**src/rtl/state_machine_pkg.sv**
```systemverilog
// Shared types and constants for the button-driven state machine.
// Debounce build option: STATE_MACHINE_DEBOUNCE_EN.
package state_machine_pkg;

  localparam int NUM_STATES  = 5;
  localparam int NUM_BUTTONS = 6;

  localparam int BTN_NEXT   = 0;
  localparam int BTN_PREV   = 1;
  localparam int BTN_HOME   = 2;
  localparam int BTN_END    = 3;
  localparam int BTN_LOCK   = 4;
  localparam int BTN_INVERT = 5;

  typedef enum logic [2:0] {
    ST0 = 3'd0,
    ST1 = 3'd1,
    ST2 = 3'd2,
    ST3 = 3'd3,
    ST4 = 3'd4
  } state_t;

endpackage

```
**src/rtl/state_machine_if.sv**
```systemverilog
// Button / led bundle between the panel and the state machine.
// Debounce build option: STATE_MACHINE_DEBOUNCE_EN.
interface state_machine_if;
  import state_machine_pkg::*;

  logic [NUM_BUTTONS-1:0] button;
  logic [NUM_STATES-1:0]  led;

  modport master (output button, input led);
  modport slave  (input button, output led);

endinterface

```
**src/rtl/state_machine_button_conditioner.sv**
```systemverilog
// One button: 2-flop sync, optional debounce, rising-edge pulse.
// Debounce build option: STATE_MACHINE_DEBOUNCE_EN.
module button_conditioner #(
  parameter int DEBOUNCE_CYCLES = 4
) (
  input  logic clk,
  input  logic reset_,
  input  logic raw,
  output logic pulse
);

  logic sync1;
  logic sync2;
  logic level;
  logic level_q;

  // Bring the raw button into the clock domain.
  always_ff @(posedge clk or negedge reset_) begin
    if (!reset_) begin
      sync1 <= 1'b0;
      sync2 <= 1'b0;
    end else begin
      sync1 <= raw;
      sync2 <= sync1;
    end
  end

`ifdef STATE_MACHINE_DEBOUNCE_EN
  logic [7:0] cnt;
  logic       deb;

  // Follow sync2 only after it has held a new value long enough.
  always_ff @(posedge clk or negedge reset_) begin
    if (!reset_) begin
      cnt <= 8'd0;
      deb <= 1'b0;
    end else if (sync2 == deb) begin
      cnt <= 8'd0;
    end else if (cnt == 8'(DEBOUNCE_CYCLES - 1)) begin
      cnt <= 8'd0;
      deb <= sync2;
    end else begin
      cnt <= cnt + 8'd1;
    end
  end

  assign level = deb;
`else
  assign level = sync2;
`endif

  // Remember last level so a held button pulses only once.
  always_ff @(posedge clk or negedge reset_) begin
    if (!reset_) level_q <= 1'b0;
    else         level_q <= level;
  end

  assign pulse = level & ~level_q;

endmodule

```
**src/rtl/state_machine.sv**
```systemverilog
// Five-state selector driven by NEXT/PREV/HOME/END/LOCK/INVERT.
// Debounce build option: STATE_MACHINE_DEBOUNCE_EN.
module state_machine
  import state_machine_pkg::*;
#(
  parameter int DEBOUNCE_CYCLES = 4
) (
  input  logic           clk,
  input  logic           reset_,
  state_machine_if.slave bus
);

  logic [NUM_BUTTONS-1:0] pulse;
  state_t                 state;
  state_t                 state_nxt;
  logic                   lock_q;
  logic                   invert_q;
  logic                   mv_next;
  logic                   mv_prev;
  logic                   mv_home;
  logic                   mv_end;
  logic [NUM_STATES-1:0]  onehot;

  for (genvar i = 0; i < NUM_BUTTONS; i++) begin : g_btn
    button_conditioner #(
      .DEBOUNCE_CYCLES(DEBOUNCE_CYCLES)
    ) u_cond (
      .clk   (clk),
      .reset_(reset_),
      .raw   (bus.button[i]),
      .pulse (pulse[i])
    );
  end

  assign mv_next = pulse[BTN_NEXT] & ~lock_q;
  assign mv_prev = pulse[BTN_PREV] & ~lock_q;
  assign mv_home = pulse[BTN_HOME] & ~lock_q;
  assign mv_end  = pulse[BTN_END]  & ~lock_q;

  // Pick the move; HOME beats END, NEXT+PREV cancel.
  always_comb begin
    state_nxt = state;
    priority case (1'b1)
      mv_home:           state_nxt = ST0;
      mv_end:            state_nxt = ST4;
      mv_next & mv_prev: state_nxt = state;
      mv_next:
        state_nxt = (state == ST4) ? ST0
                  : state_t'(state + 3'd1);
      mv_prev:
        state_nxt = (state == ST0) ? ST4
                  : state_t'(state - 3'd1);
      default:           state_nxt = state;
    endcase
  end

  // State and flags; lock uses its pre-edge value.
  always_ff @(posedge clk or negedge reset_) begin
    if (!reset_) begin
      state    <= ST0;
      lock_q   <= 1'b0;
      invert_q <= 1'b0;
    end else begin
      state    <= state_nxt;
      lock_q   <= lock_q ^ pulse[BTN_LOCK];
      invert_q <= invert_q ^ pulse[BTN_INVERT];
    end
  end

  // Led decode from registered state only.
  always_comb begin
    onehot  = NUM_STATES'(1) << state;
    bus.led = invert_q ? ~onehot : onehot;
  end

endmodule

```
**src/flat_wrapper.sv**
```systemverilog
// flat-port wrapper written by rule: the top's interface ports become plain ports
module state_machine_flat import state_machine_pkg::*;
#(
  parameter int DEBOUNCE_CYCLES = 4
)
  (clk, reset_, bus_button, bus_led);
  state_machine_if bus_i ();
  input  logic clk;
  input  logic reset_;
  input wire logic [$bits(bus_i.button)-1:0] bus_button;
  output wire logic [$bits(bus_i.led)-1:0] bus_led;
  assign bus_i.button = bus_button;
  assign bus_led = bus_i.led;
  state_machine #(.DEBOUNCE_CYCLES(DEBOUNCE_CYCLES)) u_core (.clk(clk), .reset_(reset_), .bus(bus_i));
endmodule
```
**config.mk**
```make
export PLATFORM = asap7
export DESIGN_NAME = state_machine_flat
export DESIGN_NICKNAME = d
export VERILOG_FILES = /design/src/rtl/state_machine_pkg.sv /design/src/rtl/state_machine_if.sv /design/src/rtl/state_machine_button_conditioner.sv /design/src/rtl/state_machine.sv /design/src/flat_wrapper.sv
export SDC_FILE = /design/constraint.sdc
export NUM_CORES = 1
export LEC_CHECK = 0
export BUFFER_PORTS_ARGS = -buffer_cell BUFx2_ASAP7_75t_R
export CAP_MARGIN = 0
export CORE_MARGIN = 1
export CORE_UTILIZATION = 30
export CORNER = TC
export CTS_CLUSTER_SIZE = 8
export DETAILED_ROUTE_END_ITERATION = 16
export PLACE_DENSITY_LB_ADDON = 0.08
export SYNTH_ARGS = -nofsm -noshare
export SYNTH_HDL_FRONTEND = slang
export SYNTH_HIERARCHICAL = 1
export SYNTH_MINIMUM_KEEP_SIZE = 0
export SYNTH_SLANG_ARGS = --single-unit
```
**constraint.sdc**
```tcl
# times in ps, capacitances in fF
create_clock -name clk -period 247 [get_ports clk]
set_clock_uncertainty 5 [all_clocks]
set_input_delay 49.4 -clock clk [delete_from_list [all_inputs] [get_ports clk]]
set_output_delay 49.4 -clock clk [all_outputs]
set_load 5 [all_outputs]
```
**asap7_excerpts/config.mk**
```make
# From asap7/config.mk (excerpt)
# A value set with ?= is a default, which the design's own settings replace.
export DONT_USE_CELLS          = *x1p*_ASAP7* *xp*_ASAP7*
export DONT_USE_CELLS          += SDF* ICG*
export PLACE_DENSITY ?= 0.60
export MIN_ROUTING_LAYER       ?= M2
export MIN_CLK_ROUTING_LAYER   ?= M4
export MAX_ROUTING_LAYER       ?= M7
```
**asap7_excerpts/tech.lef**
```lef
# From asap7/lef/asap7_tech_1x_201209.lef (excerpt)
LAYER M2
  TYPE ROUTING ;
  DIRECTION HORIZONTAL ;
  WIDTH 0.018 ;
  PITCH 0.045 0.036 ;
END M2
LAYER M3
  TYPE ROUTING ;
  DIRECTION VERTICAL ;
  PITCH 0.036 ;
  WIDTH 0.018 ;
END M3
LAYER M4
  TYPE ROUTING ;
  DIRECTION HORIZONTAL ;
  PITCH 0.048 ;
  WIDTH 0.024 ;
END M4
LAYER M5
  TYPE ROUTING ;
  DIRECTION VERTICAL ;
  PITCH 0.048 ;
  WIDTH 0.024 ;
END M5
LAYER M6
  TYPE ROUTING ;
  DIRECTION HORIZONTAL ;
  PITCH 0.064 ;
  WIDTH 0.032 ;
END M6
LAYER M7
  TYPE ROUTING ;
  DIRECTION VERTICAL ;
  PITCH 0.064 ;
  WIDTH 0.032 ;
  TYPE ROUTING ;
  DIRECTION VERTICAL ;
END M7
# From asap7/lef/asap7sc7p5t_28_R_1x_220121a.lef (excerpt)
SITE asap7sc7p5t
  CLASS CORE ;
  SIZE 0.054 BY 0.270 ;
END asap7sc7p5t
```
**asap7_excerpts/setRC.tcl**
```tcl
# From asap7/setRC.tcl (excerpt)
# Resistance in kohm and capacitance in fF, per um of wire. Final timing uses extracted values instead.
set_layer_rc -layer M2 -resistance 4.62311E-02 -capacitance 1.84542E-01
set_layer_rc -layer M3 -resistance 3.63251E-02 -capacitance 1.53955E-01
set_layer_rc -layer M4 -resistance 2.03083E-02 -capacitance 1.89434E-01
set_layer_rc -layer M5 -resistance 1.93005E-02 -capacitance 1.71593E-01
set_layer_rc -layer M6 -resistance 1.18619E-02 -capacitance 1.76146E-01
set_layer_rc -layer M7 -resistance 1.25311E-02 -capacitance 1.47030E-01
set_wire_rc -signal -resistance 3.23151E-02 -capacitance 1.73323E-01
set_wire_rc -clock -resistance 5.13971E-02 -capacitance 1.44549E-01
```
**asap7_excerpts/cells.lib**
```liberty
/* An excerpt, not the whole library; the values are those that the flow read. Cells: for some kinds
   of gate, the type with the most total area after synthesis of run 1. It also covers part of the
   worst setup path after layout of run 1. Delay tables are given for some arcs of that path. All
   files have the units and conditions of the first. Other cells, attributes and tables are omitted.
   */
/* asap7/lib/NLDM/asap7sc7p5t_INVBUF_RVT_TT_nldm_220122.lib.gz */
library (asap7sc7p5t_INVBUF_RVT_TT_nldm_211120) {
  delay_model : table_lookup;
  capacitive_load_unit (1,ff);
  leakage_power_unit : "1pW";
  time_unit : "1ps";
  voltage_unit : "1V";
  input_threshold_pct_fall : 50;
  input_threshold_pct_rise : 50;
  nom_temperature : 25;
  nom_voltage : 0.7;
  output_threshold_pct_fall : 50;
  output_threshold_pct_rise : 50;
  slew_lower_threshold_pct_fall : 10;
  slew_lower_threshold_pct_rise : 10;
  slew_upper_threshold_pct_fall : 90;
  slew_upper_threshold_pct_rise : 90;
  operating_conditions (PVT_0P7V_25C) {
    process : 1;
    temperature : 25;
    voltage : 0.7;
  }
  lu_table_template (delay_template_7x7_x1) {
    variable_1 : input_net_transition;
    variable_2 : total_output_net_capacitance;
  }
  cell (BUFx3_ASAP7_75t_R) {
    area : 0.08748;
    pin (Y) {
      direction : output;
      function : "A";
      timing () {
        related_pin : "A";
        timing_sense : positive_unate;
        timing_type : combinational;
        cell_rise (delay_template_7x7_x1) {
          index_1 ("5, 10, 20, 40, 80, 160, 320");
          index_2 ("1.44, 2.88, 5.76, 11.52, 23.04, 46.08, 92.16");
          values ( \
            "15.3359, 17.743, 21.9643, 29.8402, 45.2127, 75.7325, 136.685", \
            "17.108, 19.5031, 23.7218, 31.6066, 46.9681, 77.5072, 138.462", \
            "20.3993, 22.7706, 26.961, 34.7612, 50.1283, 80.6707, 141.619", \
            "25.6271, 28.069, 32.3295, 40.228, 55.5787, 85.9752, 146.954", \
            "32.6833, 35.2581, 39.5581, 47.4627, 62.842, 93.3083, 154.336", \
            "41.9449, 44.8229, 49.3642, 57.2867, 72.6131, 103.187, 164.469", \
            "53.6869, 56.99, 62.0785, 70.2437, 85.4655, 115.86, 176.886" \
          );
        }
      }
    }
    pin (A) {
      direction : input;
      capacitance : 0.62959;
      rise_capacitance : 0.62959;
      fall_capacitance : 0.629566;
    }
  }
}
/* asap7/lib/NLDM/asap7sc7p5t_SEQ_RVT_TT_nldm_220123.lib */
library (asap7sc7p5t_SEQ_RVT_TT_nldm_220123) {
  cell (DFFASRHQNx1_ASAP7_75t_R) {
    area : 0.37908;
    leakage_power () {
      value : 288.555;
    }
    pin (QN) {
      direction : output;
      function : "IQN";
    }
    pin (CLK) {
      direction : input;
      capacitance : 0.462899;
      rise_capacitance : 0.462899;
      fall_capacitance : 0.461096;
    }
    pin (D) {
      direction : input;
      capacitance : 0.561679;
      rise_capacitance : 0.561679;
      fall_capacitance : 0.558755;
    }
    pin (RESETN) {
      direction : input;
      capacitance : 0.73979;
      rise_capacitance : 0.73979;
      fall_capacitance : 0.737324;
    }
    pin (SETN) {
      direction : input;
      capacitance : 1.07945;
      rise_capacitance : 1.07724;
      fall_capacitance : 1.07945;
    }
    ff (IQN,IQNN) {
      clear : "!SETN";
      clocked_on : "CLK";
      next_state : "!D";
      preset : "!RESETN";
    }
  }
}
/* asap7/lib/NLDM/asap7sc7p5t_SIMPLE_RVT_TT_nldm_211120.lib.gz */
library (asap7sc7p5t_SIMPLE_RVT_TT_nldm_211120) {
  lu_table_template (delay_template_7x7_x1) {
    variable_1 : input_net_transition;
    variable_2 : total_output_net_capacitance;
  }
  cell (AND2x4_ASAP7_75t_R) {
    area : 0.1458;
    leakage_power () {
      value : 299.573;
    }
    pin (Y) {
      direction : output;
      function : "(A * B)";
    }
    pin (A) {
      direction : input;
      capacitance : 1.02282;
      rise_capacitance : 1.02282;
      fall_capacitance : 1.00014;
    }
    pin (B) {
      direction : input;
      capacitance : 0.986417;
      rise_capacitance : 0.98545;
      fall_capacitance : 0.986417;
    }
  }
  cell (AND3x1_ASAP7_75t_R) {
    area : 0.08748;
    pin (Y) {
      direction : output;
      function : "(A * B * C)";
      timing () {
        related_pin : "C";
        timing_sense : positive_unate;
        timing_type : combinational;
        cell_rise (delay_template_7x7_x1) {
          index_1 ("5, 10, 20, 40, 80, 160, 320");
          index_2 ("0.72, 1.44, 2.88, 5.76, 11.52, 23.04, 46.08");
          values ( \
            "23.3016, 27.0503, 33.5195, 45.324, 68.1895, 113.614, 204.341", \
            "24.2844, 28.0267, 34.4878, 46.3021, 69.1707, 114.61, 205.326", \
            "26.0358, 29.7683, 36.2138, 48.0218, 70.8849, 116.319, 207.043", \
            "28.9377, 32.7618, 39.3041, 51.1692, 74.0579, 119.489, 210.214", \
            "33.3822, 37.2865, 43.9505, 56.0574, 79.0223, 124.483, 215.224", \
            "39.6781, 43.7865, 50.6245, 62.7533, 85.8418, 131.498, 222.377", \
            "48.1156, 52.6303, 59.9047, 72.4038, 95.6326, 141.312, 232.267" \
          );
        }
      }
    }
    pin (A) {
      direction : input;
      capacitance : 0.589755;
      rise_capacitance : 0.589102;
      fall_capacitance : 0.589755;
    }
    pin (B) {
      direction : input;
      capacitance : 0.553015;
      rise_capacitance : 0.553015;
      fall_capacitance : 0.541101;
    }
    pin (C) {
      direction : input;
      capacitance : 0.55229;
      rise_capacitance : 0.55229;
      fall_capacitance : 0.539277;
    }
  }
  cell (XNOR2x2_ASAP7_75t_R) {
    area : 0.16038;
    leakage_power () {
      value : 236.537;
    }
    pin (Y) {
      direction : output;
      function : "(A * B) + (!A * !B)";
    }
    pin (A) {
      direction : input;
      capacitance : 0.972655;
      rise_capacitance : 0.968393;
      fall_capacitance : 0.972655;
    }
    pin (B) {
      direction : input;
      capacitance : 0.940348;
      rise_capacitance : 0.940348;
      fall_capacitance : 0.83577;
    }
  }
}
```
; ---- Cells and area after synthesis of run 1, for the excerpt's cell types
[synth_cells_by_type]
columns = cell_type, count, total_area_um2
row1 = DFFASRHQNx1, 23, 8.719
row2 = XNOR2x2, 7, 1.123
row3 = AND2x4, 6, 0.875
row4 = AND3x1, 6, 0.525
row5 = types not in the excerpt (22), 47, 4.068
row6 = all cells, 89, 15.309

; ---- Worst setup path after layout of run 1, arc by arc
; Extracted parasitics: loads include the wires, and delays are computed at the effective capacitance, not at the whole load.
[layout_path_start]
path_kind = flip-flop to output port
launch_clock_arrival_ps = 48.2
[layout_path_arcs]
columns = cell_type, pins, edge_in_out, wire_delay_in_ps, in_slew_ps, fanout, load_fF, cell_delay_ps, out_arrival_ps
row1 = DFFASRHQNx1, CLK to QN, rise to rise, 0.0, 39.2, 4, 2.72, 74.4, 122.6
row2 = BUFx3, A to Y, rise to rise, 0.2, 38.3, 3, 2.03, 26.1, 149.0
row3 = AND3x1, C to Y, rise to rise, 0.2, 11.4, 1, 1.19, 26.9, 176.0
row4 = XNOR2x2, B to Y, rise to fall, 0.1, 17.1, 1, 1.21, 36.9, 213.1
row5 = BUFx6f, A to Y, fall to fall, 0.0, 11.9, 1, 5.12, 19.9, 233.0
[layout_path_end]
t_arrival_ps = 233.4
t_required_ps = 192.6
setup_slack_ps = -40.8

==> results.json, run 1 <==
{
  "synth_comb_area_leader": "simple AND/OR/NAND/NOR gates",
  "numPortBuffers": 12,
  "rsz0062_at_grt": "yes",
  "cts_tree": "done",
  "drc": 0,
  "finalSetupViolCount": 5,
  "status": "complete, but fails checks",
  "clock_latency_ps": 48,
  "max-slew-margin-rel": 0.668,
  "clkTransAtPathRegs_ps": 39,
  "cpPeakStageDelay_ps": 74,
  "yosys.area.top_type": "DFFASRHQNx1",
  "path_buf_inv": 2,
  "cp.arrival_ps": 233,
  "r2r-start": "u_core/state[2]$_DFFE_PN0P_",
  "place_inst": 173,
  "synth_cells": 89,
  "critPathSlowestCell": "DFFASRHQNx1",
  "setup_tns_ps": -192,
  "period_minus_slack_ps": 288,
  "synth_xor_area_frac": 0.106,
  "ys_types": 26,
  "violations": "setup timing",
  "cp_data_required_time_ps": 193,
  "synth_compound_area_frac": 0.0600,
  "crit_chain": "BUFx3 -> AND3x1 -> XNOR2x2 -> BUFx6f",
  "core_um2": 49.7,
  "dr.pass1.iters": 2,
  "drive_gt1_frac": 0.471,
  "n_antenna_cell": 0,
  "final.setup.worst_slack_ps": -40.8,
  "cp-start-kind": "register",
  "synthAdderAreaFrac": 0,
  "report.final.slew_viol_count": 0,
  "vias": 828,
  "drtIter0Drc": 32,
  "design_power_total_uw": 499,
  "htree_levels": 1,
  "io_pins": 13,
  "grt_pass1_wl_um": 339,
  "antenna_left": 0,
  "synthSimpleGateAreaFrac": 0.161,
  "power_per_cell_area_nw_per_um2": 24300,
  "tightestPinTransition_ps": 106,
  "vdd_drop_max_uv": 5560,
  "fp.dieW_um": 9.14,
  "wl_um": 194,
  "grt_overflow_total": 0,
  "hold_slack_ps": 0.310,
  "gp_congestion": 0.507,
  "dpl.hpwl_um": 143,
  "maxCapViolCount": 0,
  "cts-root-buf": "BUFx2",
  "grt_max_degree": 24,
  "critical_path_class": "register to output pin",
  "p_leak_nw": 13.8,
  "clockBufferDepth": 2,
  "syn-cell-area_um2": 15.3,
  "r2r_end": "u_core/state[1]$_DFFE_PN0P_",
  "wl_per_cell_um": 1.02,
  "cp-end-kind": "output pin",
  "avgSynthCellArea_um2": 0.172,
  "max_freq_mhz": 3470,
  "synth.top_cell.area_share": 0.570,
  "yosysWarnings": 39,
  "stdcell_count": 190,
  "fin_nets": 147,
  "num-fill-cells": 250,
  "fin_util": 0.413,
  "initial_core_util": 0.308,
  "crit_family": "flip-flops",
  "fp.dieH_um": 9.14,
  "hold_class": "primary input to asynchronous set/reset pin",
  "area_delta_synth_final_pct": 34.0,
  "cts_buffers": 3,
  "period_share": 1.17,
  "synth-seq-cells": 23,
  "synth.area.top_cells": "DFFASRHQNx1 57%, XNOR2x2 7.3%, AND2x4 5.7%",
  "num_rows": 26,
  "via_per_inst": 4.36,
  "final_cell_mix": "23 x DFFASRHQNx1, 23 x TIEHIx1, 18 x BUFx2, 11 x BUFx3, 9 x INVx1",
  "die_area_um2": 83.6,
  "cts.sinks": 23,
  "grt_use_total": 0.0318,
  "final_hold_viol_count": 0,
  "ys_seq_area_frac": 0.570,
  "grt_pass1_vias": 825,
  "worst-path-max-fanout": 4,
  "reg2reg_depth": 7,
  "r2r_slack_ps": 11
}
==> worst reg2reg max path, delay by kind of cell, from the launching register on <==
| kind | cells | stage delay (ps) |
|---|---|---|
| simple gates | 2 | 40 |
| buf+inv | 4 | 75 |
| flops | 1 | 77 |
| compound gates | 1 | 23 |
==> through the flow <==
stage / area (um2) / setup slack [ps]
final: 20.5 / -40.8
after global routing: 20.5 / -50.6
after CTS: 20.3 / -42.6
after detailed placement: 18.7 / 14.4
after global placement: 18.7 / 14.4
after floorplan: 16.0 / 4.76
==> registers in the layout, indices dropped and copies added, names as in the netlist <==
name and cells:
u_core/g_btn.u_cond/level_q 6, u_core/g_btn.u_cond/sync1 6, u_core/lock_q 1, u_core/state 3
u_core/invert_q 1, u_core/g_btn.u_cond/level 6
==> area by class of cell <==
type                    count  area (um2)  area share
clock buffers               4       0.423      0.0206
multi-input cells          41        5.00       0.244
repair buffers             32        2.93       0.143
inverters                  15       0.919      0.0448
tie cells                  23        1.01      0.0490
well taps                  52        1.52      0.0739
flip-flops and latches     23        8.72       0.425
==> cells by family (layout without fill, tap and decap cells) <==
logic type,after synthesis,after routing
other,7,23
AND/OR/NAND/NOR,23,23
buffers and inverters,18,51
flip-flops,23,23
XOR/XNOR,10,10
AO/OA/AOI/OAI,8,8
==> synth_stat cells <==
| cell type | instances |
|---|---|
| AND2x2 | 2 |
| AND2x4 | 6 |
| AND3x1 | 6 |
| AND3x2 | 1 |
| AND4x1 | 1 |
| AO21x1 | 1 |
| AO22x2 | 1 |
| AO32x1 | 1 |
| AOI21x1 | 1 |
| BUFx2 | 1 |
| BUFx6f | 2 |
| DFFASRHQNx1 | 23 |
| INVx1 | 9 |
| INVx4 | 6 |
| NAND2x2 | 1 |
| NOR2x1 | 3 |
| OA211x2 | 1 |
| OA21x2 | 1 |
| OAI21x1 | 2 |
| OR2x2 | 1 |
| OR3x1 | 1 |
| OR4x1 | 1 |
| TIEHIx1 | 7 |
| XNOR2x1 | 1 |
| XNOR2x2 | 7 |
| XOR2x2 | 2 |
==> worst max path at each step <==
stage / start / end / slack, ps / cells after the start
global placement: u_core/state[2]$_DFFE_PN0P_ / bus_led[1] / 14 / 4
global route: u_core/state[2]$_DFFE_PN0P_ / bus_led[3] / -51 / 4
detailed placement: u_core/state[2]$_DFFE_PN0P_ / bus_led[1] / 14 / 4
floorplan: u_core/state[1]$_DFFE_PN0P_ / bus_led[2] / 5 / 3
CTS: u_core/state[2]$_DFFE_PN0P_ / bus_led[1] / -43 / 4
finish: u_core/state[2]$_DFFE_PN0P_ / bus_led[3] / -41 / 4
==> where the power goes <==
group          total (mW)  internal (mW)  switching, mW
Sequential          0.130          0.112         0.0173
Clock              0.0624         0.0295         0.0329
Combinational       0.307          0.179          0.129
Total               0.499          0.321          0.179
==> metal layers <==
metal | global-route usage | wire (um)
M7 | 0 | 0
M2 | 0.0595 | 76
M4 | 0.0153 | 12
M6 | 0 | 0
M3 | 0.0651 | 99
M5 | 0.0155 | 6
==> timing repair <==
action	4_1_cts	5_1_grt
hold buffers	6	2
setup endpoints to repair	5	5
setup buffers	4	1
endpoints found under the hold margin	6	2
pin swaps	2	3
gates resized for setup	15	0
Power figures use the tool's default switching activity.
==> run 2, diff against run 1 <==
Settings changed: BUFFER_PORTS_ARGS -buffer_cell BUFx2_ASAP7_75t_R to not set, CAP_MARGIN 0 to not set, DONT_BUFFER_PORTS set to 1.
Clock period 247 ps to 320 ps, I/O delays scaled along.
==> results.json, run 2 (synthesized netlist as in run 1, its figures left out) <==
{
  "status": "completed",
  "maxCapViolCount": 0,
  "dr.pass1.iters": 2,
  "numPortBuffers": 0,
  "hold_class": "primary input to register",
  "placed_cell_area_um2": 17.2,
  "clock_latency_ps": 49,
  "wl_per_cell_um": 1.08,
  "cts_buffers": 3,
  "fp.dieH_um": 9.14,
  "endpoint": "bus_led[2]",
  "dr_wl_m3_um": 85,
  "num_rows": 26,
  "wl_m4_um": 11,
  "clockBufferDepth": 2,
  "path_depth": 3,
  "r2r-start": "u_core/g_btn[0].u_cond/level$_DFF_PN0_",
  "htree_levels": 1,
  "reg2reg_depth": 6,
  "core_um2": 49.7,
  "period_minus_slack_ps": 298,
  "final_hold_viol_count": 0,
  "cp.arrival_ps": 229,
  "worstHoldPathCells": 1,
  "setup_tns_ps": 0,
  "grt_pass1_vias": 724,
  "n_antenna_cell": 0,
  "tightestPinTransition_ps": 98.4,
  "wl_m2_um": 84,
  "vdd_drop_max_uv": 2880,
  "cp-end-kind": "output pin",
  "grt_max_degree": 24,
  "io_pins": 13,
  "cp-start-kind": "register",
  "routed.top_layer": "M5",
  "die_area_um2": 83.6,
  "cp-startpoint": "u_core/state[1]$_DFFE_PN0P_",
  "wl_um": 187,
  "r2r_slack_ps": 86,
  "drtIter0Drc": 3,
  "cts-root-buf": "BUFx2",
  "p_leak_nw": 11.2,
  "finalSetupViolCount": 0,
  "report.final.slew_viol_count": 0,
  "clkTransAtPathRegs_ps": 40,
  "r2r_end": "u_core/state[0]$_DFFE_PN0P_",
  "drive_gt1_frac": 0.397,
  "critPathSlowestCell": "DFFASRHQNx1",
  "initial_core_util": 0.308,
  "rsz0062_at_grt": "no",
  "drc": 0,
  "cts_tree": "done",
  "fin_nets": 130,
  "crit_family": "flip-flops",
  "max_freq_mhz": 3360,
  "period_share": 0.931,
  "gp_congestion": 0.505,
  "final_cell_mix": "23 x DFFASRHQNx1, 23 x TIEHIx1, 15 x BUFx2, 9 x INVx1, 7 x XNOR2x2",
  "hold_slack_ps": 3.77,
  "area_delta_synth_final_pct": 22.3,
  "fp.dieW_um": 9.14,
  "cpPeakStageDelay_ps": 68,
  "crit_chain": "INVx1 -> AND3x1 -> XNOR2x2",
  "power_per_cell_area_nw_per_um2": 16600,
  "via_per_inst": 4.49,
  "cp_data_required_time_ps": 251,
  "grt_overflow_total": 0,
  "final_cell_area_um2": 18.7,
  "cts_resized": 0,
  "path_buf_inv": 1,
  "cts.sinks": 23,
  "grt_pass1_wl_um": 327,
  "critical_path_class": "register to output pin",
  "max-slew-margin-rel": 0.692,
  "worst-path-max-fanout": 7,
  "antenna_left": 0,
  "grt_use_total": 0.0301,
  "dpl.hpwl_um": 136,
  "vias": 777
}
[run 2: worst min-delay path by stage]
stage | start | to | slack, ps
floorplan | reset_ | u_core/g_btn[0].u_cond/level$_DFF_PN0_ | 38
global placement | reset_ | u_core/invert_q$_DFF_PN0_ | 38
detailed placement | reset_ | u_core/invert_q$_DFF_PN0_ | 38
CTS | bus_button[3] | u_core/g_btn[3].u_cond/sync1$_DFF_PN0_ | 0.6
global route | bus_button[1] | u_core/g_btn[1].u_cond/sync1$_DFF_PN0_ | 0.03
finish | bus_button[1] | u_core/g_btn[1].u_cond/sync1$_DFF_PN0_ | 4
[run 2: routing by layer]
| layer | global-route usage | vias up |
|---|---|---|
| M1 | - | 305 |
| M2 | 0.0678 | 445 |
| M3 | 0.0559 | 20 |
| M4 | 0.0139 | 7 |
| M5 | 0.0100 | 0 |
| M6 | 0 | 0 |
| M7 | 0 | - |
[run 2: what timing repair did]
item	in CTS	in global routing
setup buffers	2	0
setup endpoints to repair	3	0
endpoints found under the hold margin	29	5
hold buffers	7	5
[run 2: layout make-up]
type / count / area, um2
flip-flops and latches: 23 / 8.72
fillers: 246 / 30.9
repair buffers: 15 / 1.14
inverters: 15 / 0.919
clock buffers: 4 / 0.423
tie cells: 23 / 1.01
multi-input cells: 41 / 5.00
well taps: 52 / 1.52
[run 2: worst reg2reg max path: stages (launching register included)]
cell	delay [ps]
DFFASRHQNx1	73
INVx4	10
AND2x4	22
XOR2x2	36
AND3x1	28
OA211x2	28
AO21x1	16
[run 2: power by group]
part	internal (mW)	switching, mW	leakage, nW	total (mW)
combinational	0.0752	0.0845	6.61	0.160
clock	0.0228	0.0259	0.512	0.0487
sequential	0.0867	0.0149	4.08	0.102
total	0.185	0.125	11.2	0.310
[run 2: through the flow]
stage	std cells	power, mW	util	setup slack, ps
floorplan	105	0.254	-	63.2
global placement	155	0.254	0.347	56.9
detailed placement	155	0.255	0.347	54.8
CTS	168	0.312	0.370	20.7
global route	173	0.321	0.377	13.3
finish	173	0.310	0.377	22.1
